==> src/rtl/sdram_arbit.sv <==
// sdram_arbit: fixed-priority (refresh > write > read) owner of the SDRAM command pins, with internal refresh timer.
// Define REF_MISS_CNT_EN to build the saturating missed-refresh counter on ref_miss_cnt.
module sdram_arbit #(
  parameter int REF_PERIOD = 780,
  parameter int ADDR_W     = 13,
  parameter int BA_W       = 2
) (
  input  logic              sclk,
  input  logic              s_rst_n,
  input  logic [3:0]        init_cmd,
  input  logic [ADDR_W-1:0] init_addr,
  input  logic              init_end,
  output logic              aref_en,
  input  logic [3:0]        aref_cmd,
  input  logic [ADDR_W-1:0] aref_addr,
  input  logic              aref_end,
  input  logic              wr_req,
  output logic              wr_en,
  input  logic [3:0]        wr_cmd,
  input  logic [ADDR_W-1:0] wr_addr,
  input  logic [BA_W-1:0]   wr_ba,
  input  logic              wr_end,
  input  logic              rd_req,
  output logic              rd_en,
  input  logic [3:0]        rd_cmd,
  input  logic [ADDR_W-1:0] rd_addr,
  input  logic [BA_W-1:0]   rd_ba,
  input  logic              rd_end,
  output logic              ref_pending,
  output logic [2:0]        state_o,
  output logic              sdram_cke,
  output logic [3:0]        sdram_cmd,
  output logic [ADDR_W-1:0] sdram_addr,
  output logic [BA_W-1:0]   sdram_ba,
  output logic [7:0]        ref_miss_cnt
);
  typedef enum logic [2:0] {INIT = 3'd0, ARBIT = 3'd1, AREF = 3'd2, WRITE = 3'd3, READ = 3'd4} state_t;
  localparam logic [3:0] NOP = 4'b0111;
  localparam int TW = $clog2(REF_PERIOD);
  state_t state_q, state_d;
  logic [TW-1:0] tmr_q, tmr_d;
  logic ref_pending_q, ref_pending_d, aref_en_q, aref_en_d, wr_en_q, wr_en_d, rd_en_q, rd_en_d, cke_q;
  logic [3:0] cmd_q, cmd_d;
  logic [ADDR_W-1:0] addr_q, addr_d;
  logic [BA_W-1:0] ba_q, ba_d;
  logic wrap, grant_ref, in_arbit;
  always_comb begin
    wrap = init_end && tmr_q == TW'(REF_PERIOD - 1);
    tmr_d = (!init_end || wrap) ? '0 : tmr_q + 1'b1;
    in_arbit = state_q == ARBIT;
    grant_ref = in_arbit && ref_pending_q;
    // a wrap coinciding with the grant re-arms the request instead of losing it
    ref_pending_d = wrap || (ref_pending_q && !grant_ref);
    aref_en_d = grant_ref;
    wr_en_d = in_arbit && !ref_pending_q && wr_req;
    rd_en_d = in_arbit && !ref_pending_q && !wr_req && rd_req;
    state_d = state_q;
    case (state_q)
      INIT:    state_d = init_end ? ARBIT : INIT;
      ARBIT:   state_d = ref_pending_q ? AREF : wr_req ? WRITE : rd_req ? READ : ARBIT;
      AREF:    state_d = aref_end ? ARBIT : AREF;
      WRITE:   state_d = wr_end ? ARBIT : WRITE;
      READ:    state_d = rd_end ? ARBIT : READ;
      default: state_d = INIT;
    endcase
    cmd_d = state_q == INIT ? init_cmd : state_q == AREF ? aref_cmd :
            state_q == WRITE ? wr_cmd : state_q == READ ? rd_cmd : NOP;
    addr_d = state_q == INIT ? init_addr : state_q == AREF ? aref_addr :
             state_q == WRITE ? wr_addr : state_q == READ ? rd_addr : '0;
    ba_d = state_q == WRITE ? wr_ba : state_q == READ ? rd_ba : '0;
  end
  always_ff @(posedge sclk or negedge s_rst_n)
    if (!s_rst_n) begin
      state_q       <= INIT;
      tmr_q         <= '0;
      ref_pending_q <= 1'b0;
      aref_en_q     <= 1'b0;
      wr_en_q       <= 1'b0;
      rd_en_q       <= 1'b0;
      cke_q         <= 1'b0;
      cmd_q         <= NOP;
      addr_q        <= '0;
      ba_q          <= '0;
    end else begin
      state_q       <= state_d;
      tmr_q         <= tmr_d;
      ref_pending_q <= ref_pending_d;
      aref_en_q     <= aref_en_d;
      wr_en_q       <= wr_en_d;
      rd_en_q       <= rd_en_d;
      cke_q         <= 1'b1;
      cmd_q         <= cmd_d;
      addr_q        <= addr_d;
      ba_q          <= ba_d;
    end
`ifdef REF_MISS_CNT_EN
  logic [7:0] miss_q, miss_d;
  always_comb miss_d = (wrap && ref_pending_q && !grant_ref && miss_q != 8'hff) ? miss_q + 1'b1 : miss_q;
  always_ff @(posedge sclk or negedge s_rst_n)
    if (!s_rst_n) miss_q <= '0;
    else miss_q <= miss_d;
  assign ref_miss_cnt = miss_q;
`else
  assign ref_miss_cnt = '0;
`endif
  assign aref_en     = aref_en_q;
  assign wr_en       = wr_en_q;
  assign rd_en       = rd_en_q;
  assign ref_pending = ref_pending_q;
  assign state_o     = state_q;
  assign sdram_cke   = cke_q;
  assign sdram_cmd   = cmd_q;
  assign sdram_addr  = addr_q;
  assign sdram_ba    = ba_q;
endmodule
==> config.mk <==
export PLATFORM = asap7
export DESIGN_NAME = sdram_arbit
export DESIGN_NICKNAME = d
export VERILOG_FILES = /design/src/rtl/sdram_arbit.sv
export SDC_FILE = /design/constraint.sdc
export NUM_CORES = 1
export LEC_CHECK = 0
export CAP_MARGIN = 10
export CORE_MARGIN = 2
export CORE_UTILIZATION = 65
export CORNER = BC
export DETAILED_ROUTE_END_ITERATION = 10
export DONT_BUFFER_PORTS = 1
export PLACE_DENSITY = 0.91
export SYNTH_ARGS = -nofsm -noshare
export SYNTH_HDL_FRONTEND = slang
export SYNTH_SLANG_ARGS = --single-unit
==> constraint.sdc <==
# times in ps, capacitances in fF
create_clock -name sclk -period 515 [get_ports sclk]
set_input_delay 77.25 -clock sclk [delete_from_list [all_inputs] [get_ports sclk]]
set_output_delay 77.25 -clock sclk [all_outputs]
set_load 1 [all_outputs]
==> impl_metrics.xml, run 1 <==
<?xml version="1.0" encoding="UTF-8"?>
<metrics>
  <group name="run_status">
    <metric name="result_of_the_run" unit="">finished clean</metric>
  </group>
  <group name="setup_path">
    <metric name="critPathRequiredTime" unit="ps">438</metric>
    <metric name="setup.worst_path.end_class" unit="">primary output</metric>
    <metric name="cp_slowest_stage_delay" unit="ps">61</metric>
    <metric name="regToRegStartpoint" unit="">tmr_q[0]$_DFF_PN0_</metric>
    <metric name="critical_path_buf_inv_count" unit="">1</metric>
    <metric name="setup.reg_to_reg.worst_slack" unit="ps">308</metric>
    <metric name="criticalPathCategory" unit="">register to primary output</metric>
    <metric name="startpoint_type" unit="">register</metric>
    <metric name="r2r.worst_path.cells" unit="">4</metric>
    <metric name="path_delay_family" unit="">flip-flops</metric>
    <metric name="cp.arrival" unit="ps">150</metric>
    <metric name="critPathSlowestCell" unit="">DFFASRHQNx1_ASAP7_75t_R</metric>
    <metric name="timing.critical_path.cells" unit="">INVx1</metric>
    <metric name="path_max_fanout" unit="">18</metric>
    <metric name="r2r_end" unit="">tmr_q[8]$_DFF_PN0_</metric>
  </group>
  <group name="layout">
    <metric name="post-route-util" unit="%">75.6</metric>
    <metric name="most-common-layout-cells" unit="">38 x TIEHIx1_ASAP7_75t_R, 37 x DFFASRHQNx1_ASAP7_75t_R, 36 x INVx1_ASAP7_75t_R, 17 x AO221x1_ASAP7_75t_R</metric>
    <metric name="final_area" unit="µm²">29.9</metric>
    <metric name="regArea" unit="µm²">14.0</metric>
    <metric name="n_antenna_cell" unit="">0</metric>
    <metric name="layout.cells.most_common" unit="">TIEHIx1_ASAP7_75t_R</metric>
    <metric name="area_of_the_multi_input_gates" unit="µm²">10.2</metric>
    <metric name="area_delta_synth_final" unit="%">10.4</metric>
    <metric name="fillCellCount" unit="">202</metric>
    <metric name="final_layout_size_suffix_gt1_share" unit="%">13.4</metric>
    <metric name="design.final.nets" unit="">298</metric>
  </group>
  <group name="logic_synthesis">
    <metric name="largest_family_of_logic_cells_by_synthesized_area" unit="">compound AO/OA/AOI/OAI gates</metric>
    <metric name="xor_and_xnor_fraction_of_the_mapped_netlist_area" unit="%">1.78</metric>
    <metric name="synth_simple_gate_area_share" unit="%">13.1</metric>
    <metric name="synthesis.instances" unit="">181</metric>
    <metric name="synth_compound_gate_area_share" unit="%">22.9</metric>
    <metric name="netlist-cell-type-count" unit="">27</metric>
    <metric name="ys_ff_latch" unit="">37</metric>
    <metric name="synth_area_per_cell" unit="µm²">0.150</metric>
    <metric name="synth-main-ff-cell" unit="">DFFASRHQNx1_ASAP7_75t_R</metric>
    <metric name="synth-adder-area-share" unit="%">0</metric>
    <metric name="synth_largest_type_area_fraction" unit="%">51.8</metric>
    <metric name="syn_area" unit="µm²">27.1</metric>
    <metric name="synth_area_leader_cell" unit="">DFFASRHQNx1_ASAP7_75t_R</metric>
    <metric name="ys_seq_area_share" unit="%">51.8</metric>
    <metric name="synth-warning-count" unit="">1</metric>
    <metric name="ys_async_sr_fraction" unit="%">100</metric>
    <metric name="top_area_cells_in_the_synthesized_netlist" unit="">DFFASRHQNx1_ASAP7_75t_R 52%, AO221x1_ASAP7_75t_R 9.1%, INVx1_ASAP7_75t_R 5.8%</metric>
  </group>
  <group name="detailed_routing">
    <metric name="drc" unit="">0</metric>
    <metric name="dr_wl_m3" unit="µm">296</metric>
    <metric name="antenna_violating_nets_post_route" unit="">0</metric>
    <metric name="drt_first_iter_violations" unit="">83</metric>
    <metric name="detailroute.via_count" unit="">1959</metric>
    <metric name="routedLengthm2" unit="µm">188</metric>
    <metric name="drt_wl_total" unit="µm">724</metric>
    <metric name="m4RoutedLength" unit="µm">137</metric>
    <metric name="viasPerCell" unit="">7.45</metric>
    <metric name="wl_per_cell" unit="µm">2.75</metric>
    <metric name="drtPass1Iterations" unit="">6</metric>
  </group>
  <group name="timing">
    <metric name="rsz0062_at_grt" unit="">no</metric>
    <metric name="setup_slack" unit="ps">288</metric>
    <metric name="drv_slew" unit="">0</metric>
    <metric name="setup_viol" unit="">0</metric>
    <metric name="count_of_final_hold_check_violations" unit="">0</metric>
    <metric name="finalWorstPathRequiredPeriod" unit="ps">227</metric>
    <metric name="worst_clock_skew" unit="ps">3.92</metric>
    <metric name="final.setup.tns" unit="ps">0</metric>
    <metric name="worst-slew-pin-transition" unit="ps">86.1</metric>
    <metric name="slew_headroom" unit="%">73.1</metric>
    <metric name="fin_crit_sh" unit="%">44.0</metric>
    <metric name="worst_hold_slack" unit="ps">19.0</metric>
    <metric name="fmax" unit="MHz">4410</metric>
  </group>
  <group name="clocking">
    <metric name="cts.hold.buffers_added" unit="">0</metric>
    <metric name="numClockSinks" unit="">37</metric>
    <metric name="ctsHtreeMaxLevel" unit="">2</metric>
    <metric name="clock_latency" unit="ps">38</metric>
    <metric name="cts.path.max_buffers" unit="">2</metric>
    <metric name="numCtsBuffers" unit="">5</metric>
    <metric name="clk_root_buffer_cell" unit="">BUFx2_ASAP7_75t_R</metric>
    <metric name="cts_post_setup_buffers_inserted" unit="">0</metric>
    <metric name="path_clk_slew" unit="ps">24</metric>
    <metric name="cts_tree" unit="">built</metric>
    <metric name="cts-resized-gates" unit="">0</metric>
  </group>
  <group name="global_routing">
    <metric name="grtUsageTotal" unit="%">7.78</metric>
    <metric name="globalRoutem3Util" unit="%">13.8</metric>
    <metric name="grt_pass1_vias" unit="">1806</metric>
    <metric name="grt_max_degree" unit="">38</metric>
    <metric name="top_usage_layer" unit="">M3</metric>
    <metric name="grt_util_m2" unit="%">13.6</metric>
    <metric name="wire_length_of_the_first_global_routing_pass" unit="mm">1.05</metric>
    <metric name="global_route.usage.m4" unit="%">5.65</metric>
    <metric name="overflow" unit="">0</metric>
  </group>
  <group name="floorplan">
    <metric name="initial_utilization" unit="%">68.5</metric>
    <metric name="placeableCoreArea" unit="µm²">39.6</metric>
    <metric name="std_cell_rows" unit="">23</metric>
    <metric name="boundaryPins" unit="">115</metric>
    <metric name="die_area" unit="µm²">109</metric>
    <metric name="dieHeight" unit="µm">10.5</metric>
    <metric name="die_boundary_width" unit="µm">10.5</metric>
  </group>
  <group name="min_path">
    <metric name="min_path_type" unit="">primary input to async pin</metric>
  </group>
  <group name="pwr">
    <metric name="p_per_area" unit="nW/µm²">11300</metric>
    <metric name="irDropWorstVdd" unit="mV">4.03</metric>
    <metric name="total_leakage_power" unit="nW">11.2</metric>
  </group>
  <group name="placement">
    <metric name="place_hpwl" unit="µm">611</metric>
    <metric name="io_buffer_count" unit="">0</metric>
    <metric name="gp_routability_congestion" unit="">0.544</metric>
    <metric name="dp_slack" unit="ps">315</metric>
    <metric name="place_area" unit="µm²">29.3</metric>
  </group>
  <group name="job">
    <metric name="max_cap_violations" unit="">0</metric>
  </group>
</metrics>
-- Yosys cell counts (all sizes together), types with 2 or more instances --
library cell / number
OA21: 6
AO221: 17
OR3: 8
INV: 38
AO21: 2
XOR2: 3
BUF: 14
AO32: 12
NAND2: 4
DFFASRHQN: 37
AND3: 13
OAI21: 4
AND2: 7
OR5: 2
OA211: 3
AO22: 4
-- cell type report --
type	count	area share, %
Tie cell	46	6.73
Tap cell	46	4.48
Sequential cell	37	46.9
Multi-Input combinational cell	90	34.3
Clock buffer	6	2.00
Inverter	38	5.65
-- kinds of logic (layout without fill, tap and decap cells) --
logic type | Yosys count | after routing
xor+xnor | 3 | 3
other cells | 2 | 46
buf+inv | 52 | 44
simple gates | 38 | 38
compound gates | 49 | 49
flops | 37 | 37
-- how the worst max path moves through the flow --
stage / start / endpoint / cells after the start
floorplan: tmr_q[0]$_DFF_PN0_ / tmr_q[8]$_DFF_PN0_ / 4
global placement: tmr_q[0]$_DFF_PN0_ / tmr_q[8]$_DFF_PN0_ / 4
detailed placement: tmr_q[0]$_DFF_PN0_ / tmr_q[8]$_DFF_PN0_ / 4
CTS: state_o[0]$_DFF_PN0_ / state_o[0] / 1
global route: state_o[0]$_DFF_PN0_ / state_o[0] / 1
finish: state_o[0]$_DFF_PN0_ / state_o[0] / 1
-- power breakdown --
part | leakage, nW | internal (mW) | switching (mW)
registers | 4.01 | 0.129 | 0.0163
logic | 6.71 | 0.0610 | 0.0724
clock network | 0.446 | 0.0262 | 0.0325
-- flip-flops by register name, indices dropped and copies added (netlist names) --
name,flops
sdram_cmd,4
state_o,3
rd_en,1
aref_en,1
tmr_q,10
wr_en,1
sdram_ba,2
sdram_cke,1
sdram_addr,13
ref_pending,1
-- per-layer routing --
metal	share of wire, %	vias up
M6	0	0
M5	14	0
M7	0	-
M2	26	969
M1	-	662
M4	19	72
M3	41	256
-- through the flow --
stage                     power (mW)  std cells
after detailed placement       0.282        257
after floorplan                0.270        225
after global routing           0.350        263
final                          0.337        263
after global placement         0.278        257
after CTS                      0.337        263
Power figures use the tool's default switching activity.
==> run 2: changes to the inputs <==
- CORE_UTILIZATION: 65 -> 62
- PLACE_DENSITY: 0.91 -> 0.87
- clock period: 515 -> 220 ps (I/O delays scaled with it)
==> impl_metrics.xml, run 2 (synthesized netlist as in run 1, its figures left out) <==
<?xml version="1.0" encoding="UTF-8"?>
<metrics>
  <group name="detailed_routing">
    <metric name="viasPerCell" unit="">7.11</metric>
    <metric name="antenna_violating_nets_post_route" unit="">0</metric>
    <metric name="drt_wl_total" unit="µm">807</metric>
    <metric name="drc" unit="">0</metric>
    <metric name="detailroute.via_count" unit="">2219</metric>
    <metric name="drt_first_iter_violations" unit="">107</metric>
    <metric name="drtPass1Iterations" unit="">4</metric>
    <metric name="wl_per_cell" unit="µm">2.59</metric>
  </group>
  <group name="timing">
    <metric name="worst_clock_skew" unit="ps">3.32</metric>
    <metric name="count_of_final_hold_check_violations" unit="">0</metric>
    <metric name="slew_headroom" unit="%">60.7</metric>
    <metric name="rsz0062_at_grt" unit="">no</metric>
    <metric name="final.setup.tns" unit="ps">0</metric>
    <metric name="worst-slew-pin-transition" unit="ps">126</metric>
    <metric name="setup_viol" unit="">0</metric>
    <metric name="setup_slack" unit="ps">17.5</metric>
    <metric name="drv_slew" unit="">0</metric>
    <metric name="fmax" unit="MHz">4940</metric>
    <metric name="fin_crit_sh" unit="%">92.1</metric>
    <metric name="finalWorstPathRequiredPeriod" unit="ps">203</metric>
  </group>
  <group name="layout">
    <metric name="n_antenna_cell" unit="">0</metric>
    <metric name="design.final.nets" unit="">346</metric>
    <metric name="most-common-layout-cells" unit="">49 x BUFx2_ASAP7_75t_R, 38 x TIEHIx1_ASAP7_75t_R, 37 x DFFASRHQNx1_ASAP7_75t_R, 36 x INVx1_ASAP7_75t_R, 17 x AO221x1_ASAP7_75t_R</metric>
    <metric name="area_delta_synth_final" unit="%">23.7</metric>
    <metric name="final_layout_size_suffix_gt1_share" unit="%">29.3</metric>
    <metric name="largest_register_ffs" unit="">13</metric>
    <metric name="layout.cells.most_common" unit="">BUFx2_ASAP7_75t_R</metric>
    <metric name="post-route-util" unit="%">82.6</metric>
  </group>
  <group name="clocking">
    <metric name="cts_post_setup_buffers_inserted" unit="">0</metric>
    <metric name="numCtsBuffers" unit="">5</metric>
    <metric name="cts_tree" unit="">built</metric>
    <metric name="cts-resized-gates" unit="">0</metric>
    <metric name="clk_root_buffer_cell" unit="">BUFx2_ASAP7_75t_R</metric>
    <metric name="ctsHtreeMaxLevel" unit="">2</metric>
    <metric name="path_clk_slew" unit="ps">25</metric>
    <metric name="clock_latency" unit="ps">38</metric>
    <metric name="numClockSinks" unit="">37</metric>
    <metric name="cts.path.max_buffers" unit="">2</metric>
  </group>
  <group name="global_routing">
    <metric name="grtUsageTotal" unit="%">8.46</metric>
    <metric name="overflow" unit="">0</metric>
    <metric name="wire_length_of_the_first_global_routing_pass" unit="mm">1.17</metric>
    <metric name="grt_pass1_vias" unit="">2135</metric>
    <metric name="grt_max_degree" unit="">38</metric>
  </group>
  <group name="run_status">
    <metric name="result_of_the_run" unit="">finished clean</metric>
  </group>
  <group name="pwr">
    <metric name="p_sw_share" unit="%">36.2</metric>
    <metric name="power.share.sequential" unit="%">37.3</metric>
    <metric name="pint" unit="mW">0.576</metric>
    <metric name="share_comb_of_total_power" unit="%">47.8</metric>
    <metric name="p_per_area" unit="nW/µm²">26900</metric>
    <metric name="total_leakage_power" unit="nW">13.5</metric>
    <metric name="irDropWorstVdd" unit="mV">10.7</metric>
    <metric name="power.share.clock" unit="%">14.9</metric>
    <metric name="switching_power" unit="mW">0.327</metric>
  </group>
  <group name="min_path">
    <metric name="min_path_type" unit="">primary input to register</metric>
  </group>
  <group name="placement">
    <metric name="dp_slack" unit="ps">24.9</metric>
    <metric name="place_hpwl" unit="µm">603</metric>
    <metric name="io_buffer_count" unit="">0</metric>
    <metric name="gp_routability_congestion" unit="">0.607</metric>
  </group>
  <group name="floorplan">
    <metric name="die_boundary_width" unit="µm">10.6</metric>
    <metric name="dieHeight" unit="µm">10.6</metric>
    <metric name="placeableCoreArea" unit="µm²">40.6</metric>
    <metric name="initial_utilization" unit="%">66.8</metric>
    <metric name="boundaryPins" unit="">115</metric>
    <metric name="std_cell_rows" unit="">23</metric>
    <metric name="die_area" unit="µm²">113</metric>
  </group>
  <group name="setup_path">
    <metric name="critPathRequiredTime" unit="ps">246</metric>
    <metric name="setup.worst_path.end_class" unit="">register</metric>
    <metric name="criticalPathCategory" unit="">register to register</metric>
    <metric name="path_max_fanout" unit="">5</metric>
    <metric name="startpoint_type" unit="">register</metric>
    <metric name="cp.arrival" unit="ps">228</metric>
  </group>
  <group name="job">
    <metric name="max_cap_violations" unit="">0</metric>
  </group>
</metrics>
-- run 2: timing repair --
action / CTS / global route
hold buffers: 44 / 0
setup endpoints to repair: 0 / 0
endpoints found under the hold margin: 64 / 0
-- run 2: worst paths after layout --
kind                                            start  cells past startpoint  slack, ps                      to
max in group asynchronous                     s_rst_n                      1        153  sdram_cmd[2]$_DFF_PN1_
worst max register to register     tmr_q[2]$_DFF_PN0_                      4         17      tmr_q[8]$_DFF_PN0_
worst max-delay path               tmr_q[2]$_DFF_PN0_                      4         17      tmr_q[8]$_DFF_PN0_
worst min register to register  ref_pending$_DFF_PN0_                      1         47   ref_pending$_DFF_PN0_
worst min-delay path                         init_end                      3        0.3   ref_pending$_DFF_PN0_
min in group asynchronous                     s_rst_n                      1          9      tmr_q[7]$_DFF_PN0_
-- run 2: critical path, stage by stage, from the launching register on --
cell and delay, ps:
DFFASRHQNx1_ASAP7_75t_R 57, OR5x1_ASAP7_75t_R 50, OR4x1_ASAP7_75t_R 40, XOR2x2_ASAP7_75t_R 29, AND2x4_ASAP7_75t_R 13
-- run 2: area by class of cell --
| cell class | instances | area [µm²] |
|---|---|---|
| Inverter | 38 | 1.69 |
| Fill cell | 166 | 7.07 |
| Sequential cell | 37 | 14.0 |
| Clock buffer | 6 | 0.539 |
| Multi-Input combinational cell | 90 | 10.2 |
| Tap cell | 46 | 1.34 |
| Clock inverter | 1 | 0.0875 |
| Timing Repair Buffer | 48 | 3.56 |
| Tie cell | 46 | 2.01 |
-- run 2: layer usage --
layer	global-route usage (%)	routed length (µm)
M2	14.6	203
M5	5.52	103
M6	0	0
M7	0	0
M3	16.0	342
M4	5.94	157
-- run 2: stage by stage --
stage	std cells	cell area, µm²	total power, mW	hold WS, ps
2_1_floorplan	225	29.0	0.633	7.21
3_3_place_gp	261	29.7	0.663	17.5
3_5_place_dp	261	29.7	0.669	17.5
4_1_cts	312	33.5	0.893	0.600
5_1_grt	312	33.5	0.932	0.0717
6_report	312	33.5	0.902	0.258
-- run 2: power by group through the flow --
stage / Sequential, mW / Combinational [mW] / Clock, mW
floorplan: 0.339 / 0.295 / 0
global placement: 0.341 / 0.322 / 0
detailed placement: 0.342 / 0.327 / 0
CTS: 0.335 / 0.422 / 0.136
global route: 0.339 / 0.449 / 0.144
finish: 0.337 / 0.431 / 0.135
==> run 3: changes to the inputs <==
- CORE_MARGIN: 2 -> unset
==> impl_metrics.xml, run 3 (synthesized netlist as in run 1, its figures left out) <==
<?xml version="1.0" encoding="UTF-8"?>
<metrics>
  <group name="run_status">
    <metric name="result_of_the_run" unit="">finished clean</metric>
  </group>
  <group name="setup_path">
    <metric name="cp-endpoint" unit="">sdram_addr[5]$_DFF_PN0_</metric>
    <metric name="setup.reg_to_reg.worst_slack" unit="ps">22</metric>
    <metric name="setup.worst_path.end_class" unit="">register</metric>
    <metric name="cp.arrival" unit="ps">225</metric>
    <metric name="critical_path_buf_inv_count" unit="">1</metric>
    <metric name="regToRegStartpoint" unit="">state_o[1]$_DFF_PN0_</metric>
    <metric name="startpoint_type" unit="">register</metric>
    <metric name="r2r_end" unit="">sdram_addr[5]$_DFF_PN0_</metric>
    <metric name="timing.critical_path.cells" unit="">AND3x1, AO22x1, AO221x1, BUFx2</metric>
    <metric name="cp-startpoint" unit="">state_o[1]$_DFF_PN0_</metric>
    <metric name="path_max_fanout" unit="">18</metric>
    <metric name="r2r.worst_path.cells" unit="">4</metric>
    <metric name="path_delay_family" unit="">flip-flops</metric>
    <metric name="worstSetupPathDepth" unit="">4</metric>
    <metric name="critPathSlowestCell" unit="">DFFASRHQNx1_ASAP7_75t_R</metric>
    <metric name="cp_slowest_stage_delay" unit="ps">62</metric>
    <metric name="criticalPathCategory" unit="">register to register</metric>
    <metric name="critPathRequiredTime" unit="ps">246</metric>
  </group>
  <group name="pwr">
    <metric name="irDropWorstVdd" unit="mV">5.31</metric>
    <metric name="total_leakage_power" unit="nW">13.7</metric>
    <metric name="p_per_area" unit="nW/µm²">26900</metric>
  </group>
  <group name="global_routing">
    <metric name="overflow" unit="">0</metric>
    <metric name="wire_length_of_the_first_global_routing_pass" unit="mm">1.05</metric>
    <metric name="globalRoutem3Util" unit="%">22.7</metric>
    <metric name="global_route.usage.m4" unit="%">4.99</metric>
    <metric name="grt_pass1_vias" unit="">2194</metric>
    <metric name="top_usage_layer" unit="">M3</metric>
    <metric name="grt_util_m2" unit="%">19.8</metric>
    <metric name="grtUsageTotal" unit="%">11.4</metric>
    <metric name="grt_max_degree" unit="">38</metric>
  </group>
  <group name="layout">
    <metric name="layout.cells.most_common" unit="">BUFx2_ASAP7_75t_R</metric>
    <metric name="largest_register_ffs" unit="">13</metric>
    <metric name="area_delta_synth_final" unit="%">24.9</metric>
    <metric name="n_antenna_cell" unit="">0</metric>
    <metric name="final_layout_size_suffix_gt1_share" unit="%">30.4</metric>
    <metric name="fillCellCount" unit="">198</metric>
    <metric name="most-common-layout-cells" unit="">53 x BUFx2_ASAP7_75t_R, 38 x TIEHIx1_ASAP7_75t_R, 37 x DFFASRHQNx1_ASAP7_75t_R, 36 x INVx1_ASAP7_75t_R, 17 x AO221x1_ASAP7_75t_R</metric>
    <metric name="design.final.nets" unit="">349</metric>
    <metric name="post-route-util" unit="%">79.9</metric>
    <metric name="fin_cells" unit="">318</metric>
  </group>
  <group name="detailed_routing">
    <metric name="drt_first_iter_violations" unit="">79</metric>
    <metric name="drtPass1Iterations" unit="">4</metric>
    <metric name="drc" unit="">0</metric>
    <metric name="detailroute.via_count" unit="">2220</metric>
    <metric name="antenna_violating_nets_post_route" unit="">0</metric>
    <metric name="drt_wl_total" unit="µm">695</metric>
    <metric name="viasPerCell" unit="">6.98</metric>
    <metric name="wl_per_cell" unit="µm">2.19</metric>
  </group>
  <group name="placement">
    <metric name="place_hpwl" unit="µm">495</metric>
    <metric name="dp_slack" unit="ps">35.4</metric>
    <metric name="io_buffer_count" unit="">0</metric>
    <metric name="dpl.cell_count" unit="">263</metric>
    <metric name="gp_routability_congestion" unit="">0.571</metric>
  </group>
  <group name="floorplan">
    <metric name="die_area" unit="µm²">74.1</metric>
    <metric name="dieHeight" unit="µm">8.61</metric>
    <metric name="initial_utilization" unit="%">64.0</metric>
    <metric name="std_cell_rows" unit="">24</metric>
    <metric name="boundaryPins" unit="">115</metric>
    <metric name="die_boundary_width" unit="µm">8.61</metric>
    <metric name="placeableCoreArea" unit="µm²">42.3</metric>
  </group>
  <group name="timing">
    <metric name="worst_clock_skew" unit="ps">3.56</metric>
    <metric name="slew_headroom" unit="%">58.8</metric>
    <metric name="fmax" unit="MHz">5050</metric>
    <metric name="count_of_final_hold_check_violations" unit="">0</metric>
    <metric name="rsz0062_at_grt" unit="">no</metric>
    <metric name="fin_crit_sh" unit="%">90.1</metric>
    <metric name="setup_slack" unit="ps">21.9</metric>
    <metric name="setup_viol" unit="">0</metric>
    <metric name="worst-slew-pin-transition" unit="ps">132</metric>
    <metric name="finalWorstPathRequiredPeriod" unit="ps">198</metric>
    <metric name="final.setup.tns" unit="ps">0</metric>
    <metric name="drv_slew" unit="">0</metric>
  </group>
  <group name="clocking">
    <metric name="cts.path.max_buffers" unit="">2</metric>
    <metric name="numCtsBuffers" unit="">5</metric>
    <metric name="cts-resized-gates" unit="">0</metric>
    <metric name="clk_root_buffer_cell" unit="">BUFx2_ASAP7_75t_R</metric>
    <metric name="path_clk_slew" unit="ps">25</metric>
    <metric name="cts_tree" unit="">built</metric>
    <metric name="ctsHtreeMaxLevel" unit="">2</metric>
    <metric name="numClockSinks" unit="">37</metric>
    <metric name="clock_latency" unit="ps">39</metric>
  </group>
  <group name="min_path">
    <metric name="min_path_type" unit="">primary input to register</metric>
  </group>
  <group name="job">
    <metric name="max_cap_violations" unit="">0</metric>
  </group>
</metrics>
==> run 3: changes by cell type in the layout (fill, tap and decap cells not counted) <==
cell               change
BUFx2_ASAP7_75t_R      +4
INVx3_ASAP7_75t_R      +1
INVx4_ASAP7_75t_R      -1
==> run 3: final cells by class <==
type / count / area [µm²] / area share [%]
multi-input combinational: 90 / 10.2 / 30.3
tap: 48 / 1.40 / 4.14
clock inverter: 1 / 0.0729 / 0.215
sequential: 37 / 14.0 / 41.4
inverter: 38 / 1.69 / 5.00
timing repair buffer: 51 / 3.78 / 11.2
clock buffer: 7 / 0.612 / 1.81
tie: 46 / 2.01 / 5.95
==> run 3: worst min-delay path by stage <==
stage | from | endpoint | slack, ps | cells after the start
2_1_floorplan | s_rst_n | sdram_cmd[0]$_DFF_PN1_ | 7 | 0
3_3_place_gp | s_rst_n | sdram_addr[7]$_DFF_PN0_ | 17 | 0
3_5_place_dp | s_rst_n | sdram_addr[1]$_DFF_PN0_ | 17 | 0
4_1_cts | init_end | ref_pending$_DFF_PN0_ | 0.2 | 3
5_1_grt | rd_req | rd_en$_DFF_PN0_ | 1 | 2
6_report | rd_req | rd_en$_DFF_PN0_ | 4 | 2
==> run 3: through the flow <==
stage / total power [mW] / cell area, µm² / hold slack, ps
floorplan: 0.633 / 29.0 / 7.21
global placement: 0.657 / 29.7 / 16.8
detailed placement: 0.666 / 29.7 / 16.6
CTS: 0.900 / 33.7 / 0.190
global route: 0.939 / 33.8 / 1.19
finish: 0.911 / 33.8 / 3.90
==> run 3: layer usage <==
metal  wire length [µm]  vias up  share of wire [%]
M6                    0        0                  0
M5                   88        0                 13
M4                  116       84                 17
M7                    0        -                  0
M1                    -      766                  -
M2                  165     1096                 24
M3                  325      274                 47
==> run 3: worst reg2reg max path: stages, from the launching register on <==
cell and delay (ps):
DFFASRHQNx1_ASAP7_75t_R 62, AND3x1_ASAP7_75t_R 60, AO22x1_ASAP7_75t_R 34, AO221x1_ASAP7_75t_R 16, BUFx2_ASAP7_75t_R 14
==> run 3: report_power, final <==
part | internal (mW) | switching (mW) | leakage [nW]
registers | 0.302 | 0.0350 | 4.01
clock network | 0.0592 | 0.0837 | 0.462
logic | 0.223 | 0.208 | 9.25
total | 0.584 | 0.327 | 13.7
==> run 3: timing repair <==
| item | in CTS | in global routing |
|---|---|---|
| setup buffers | 0 | 0 |
| hold buffers | 45 | 2 |
| endpoints found under the hold margin | 64 | 2 |
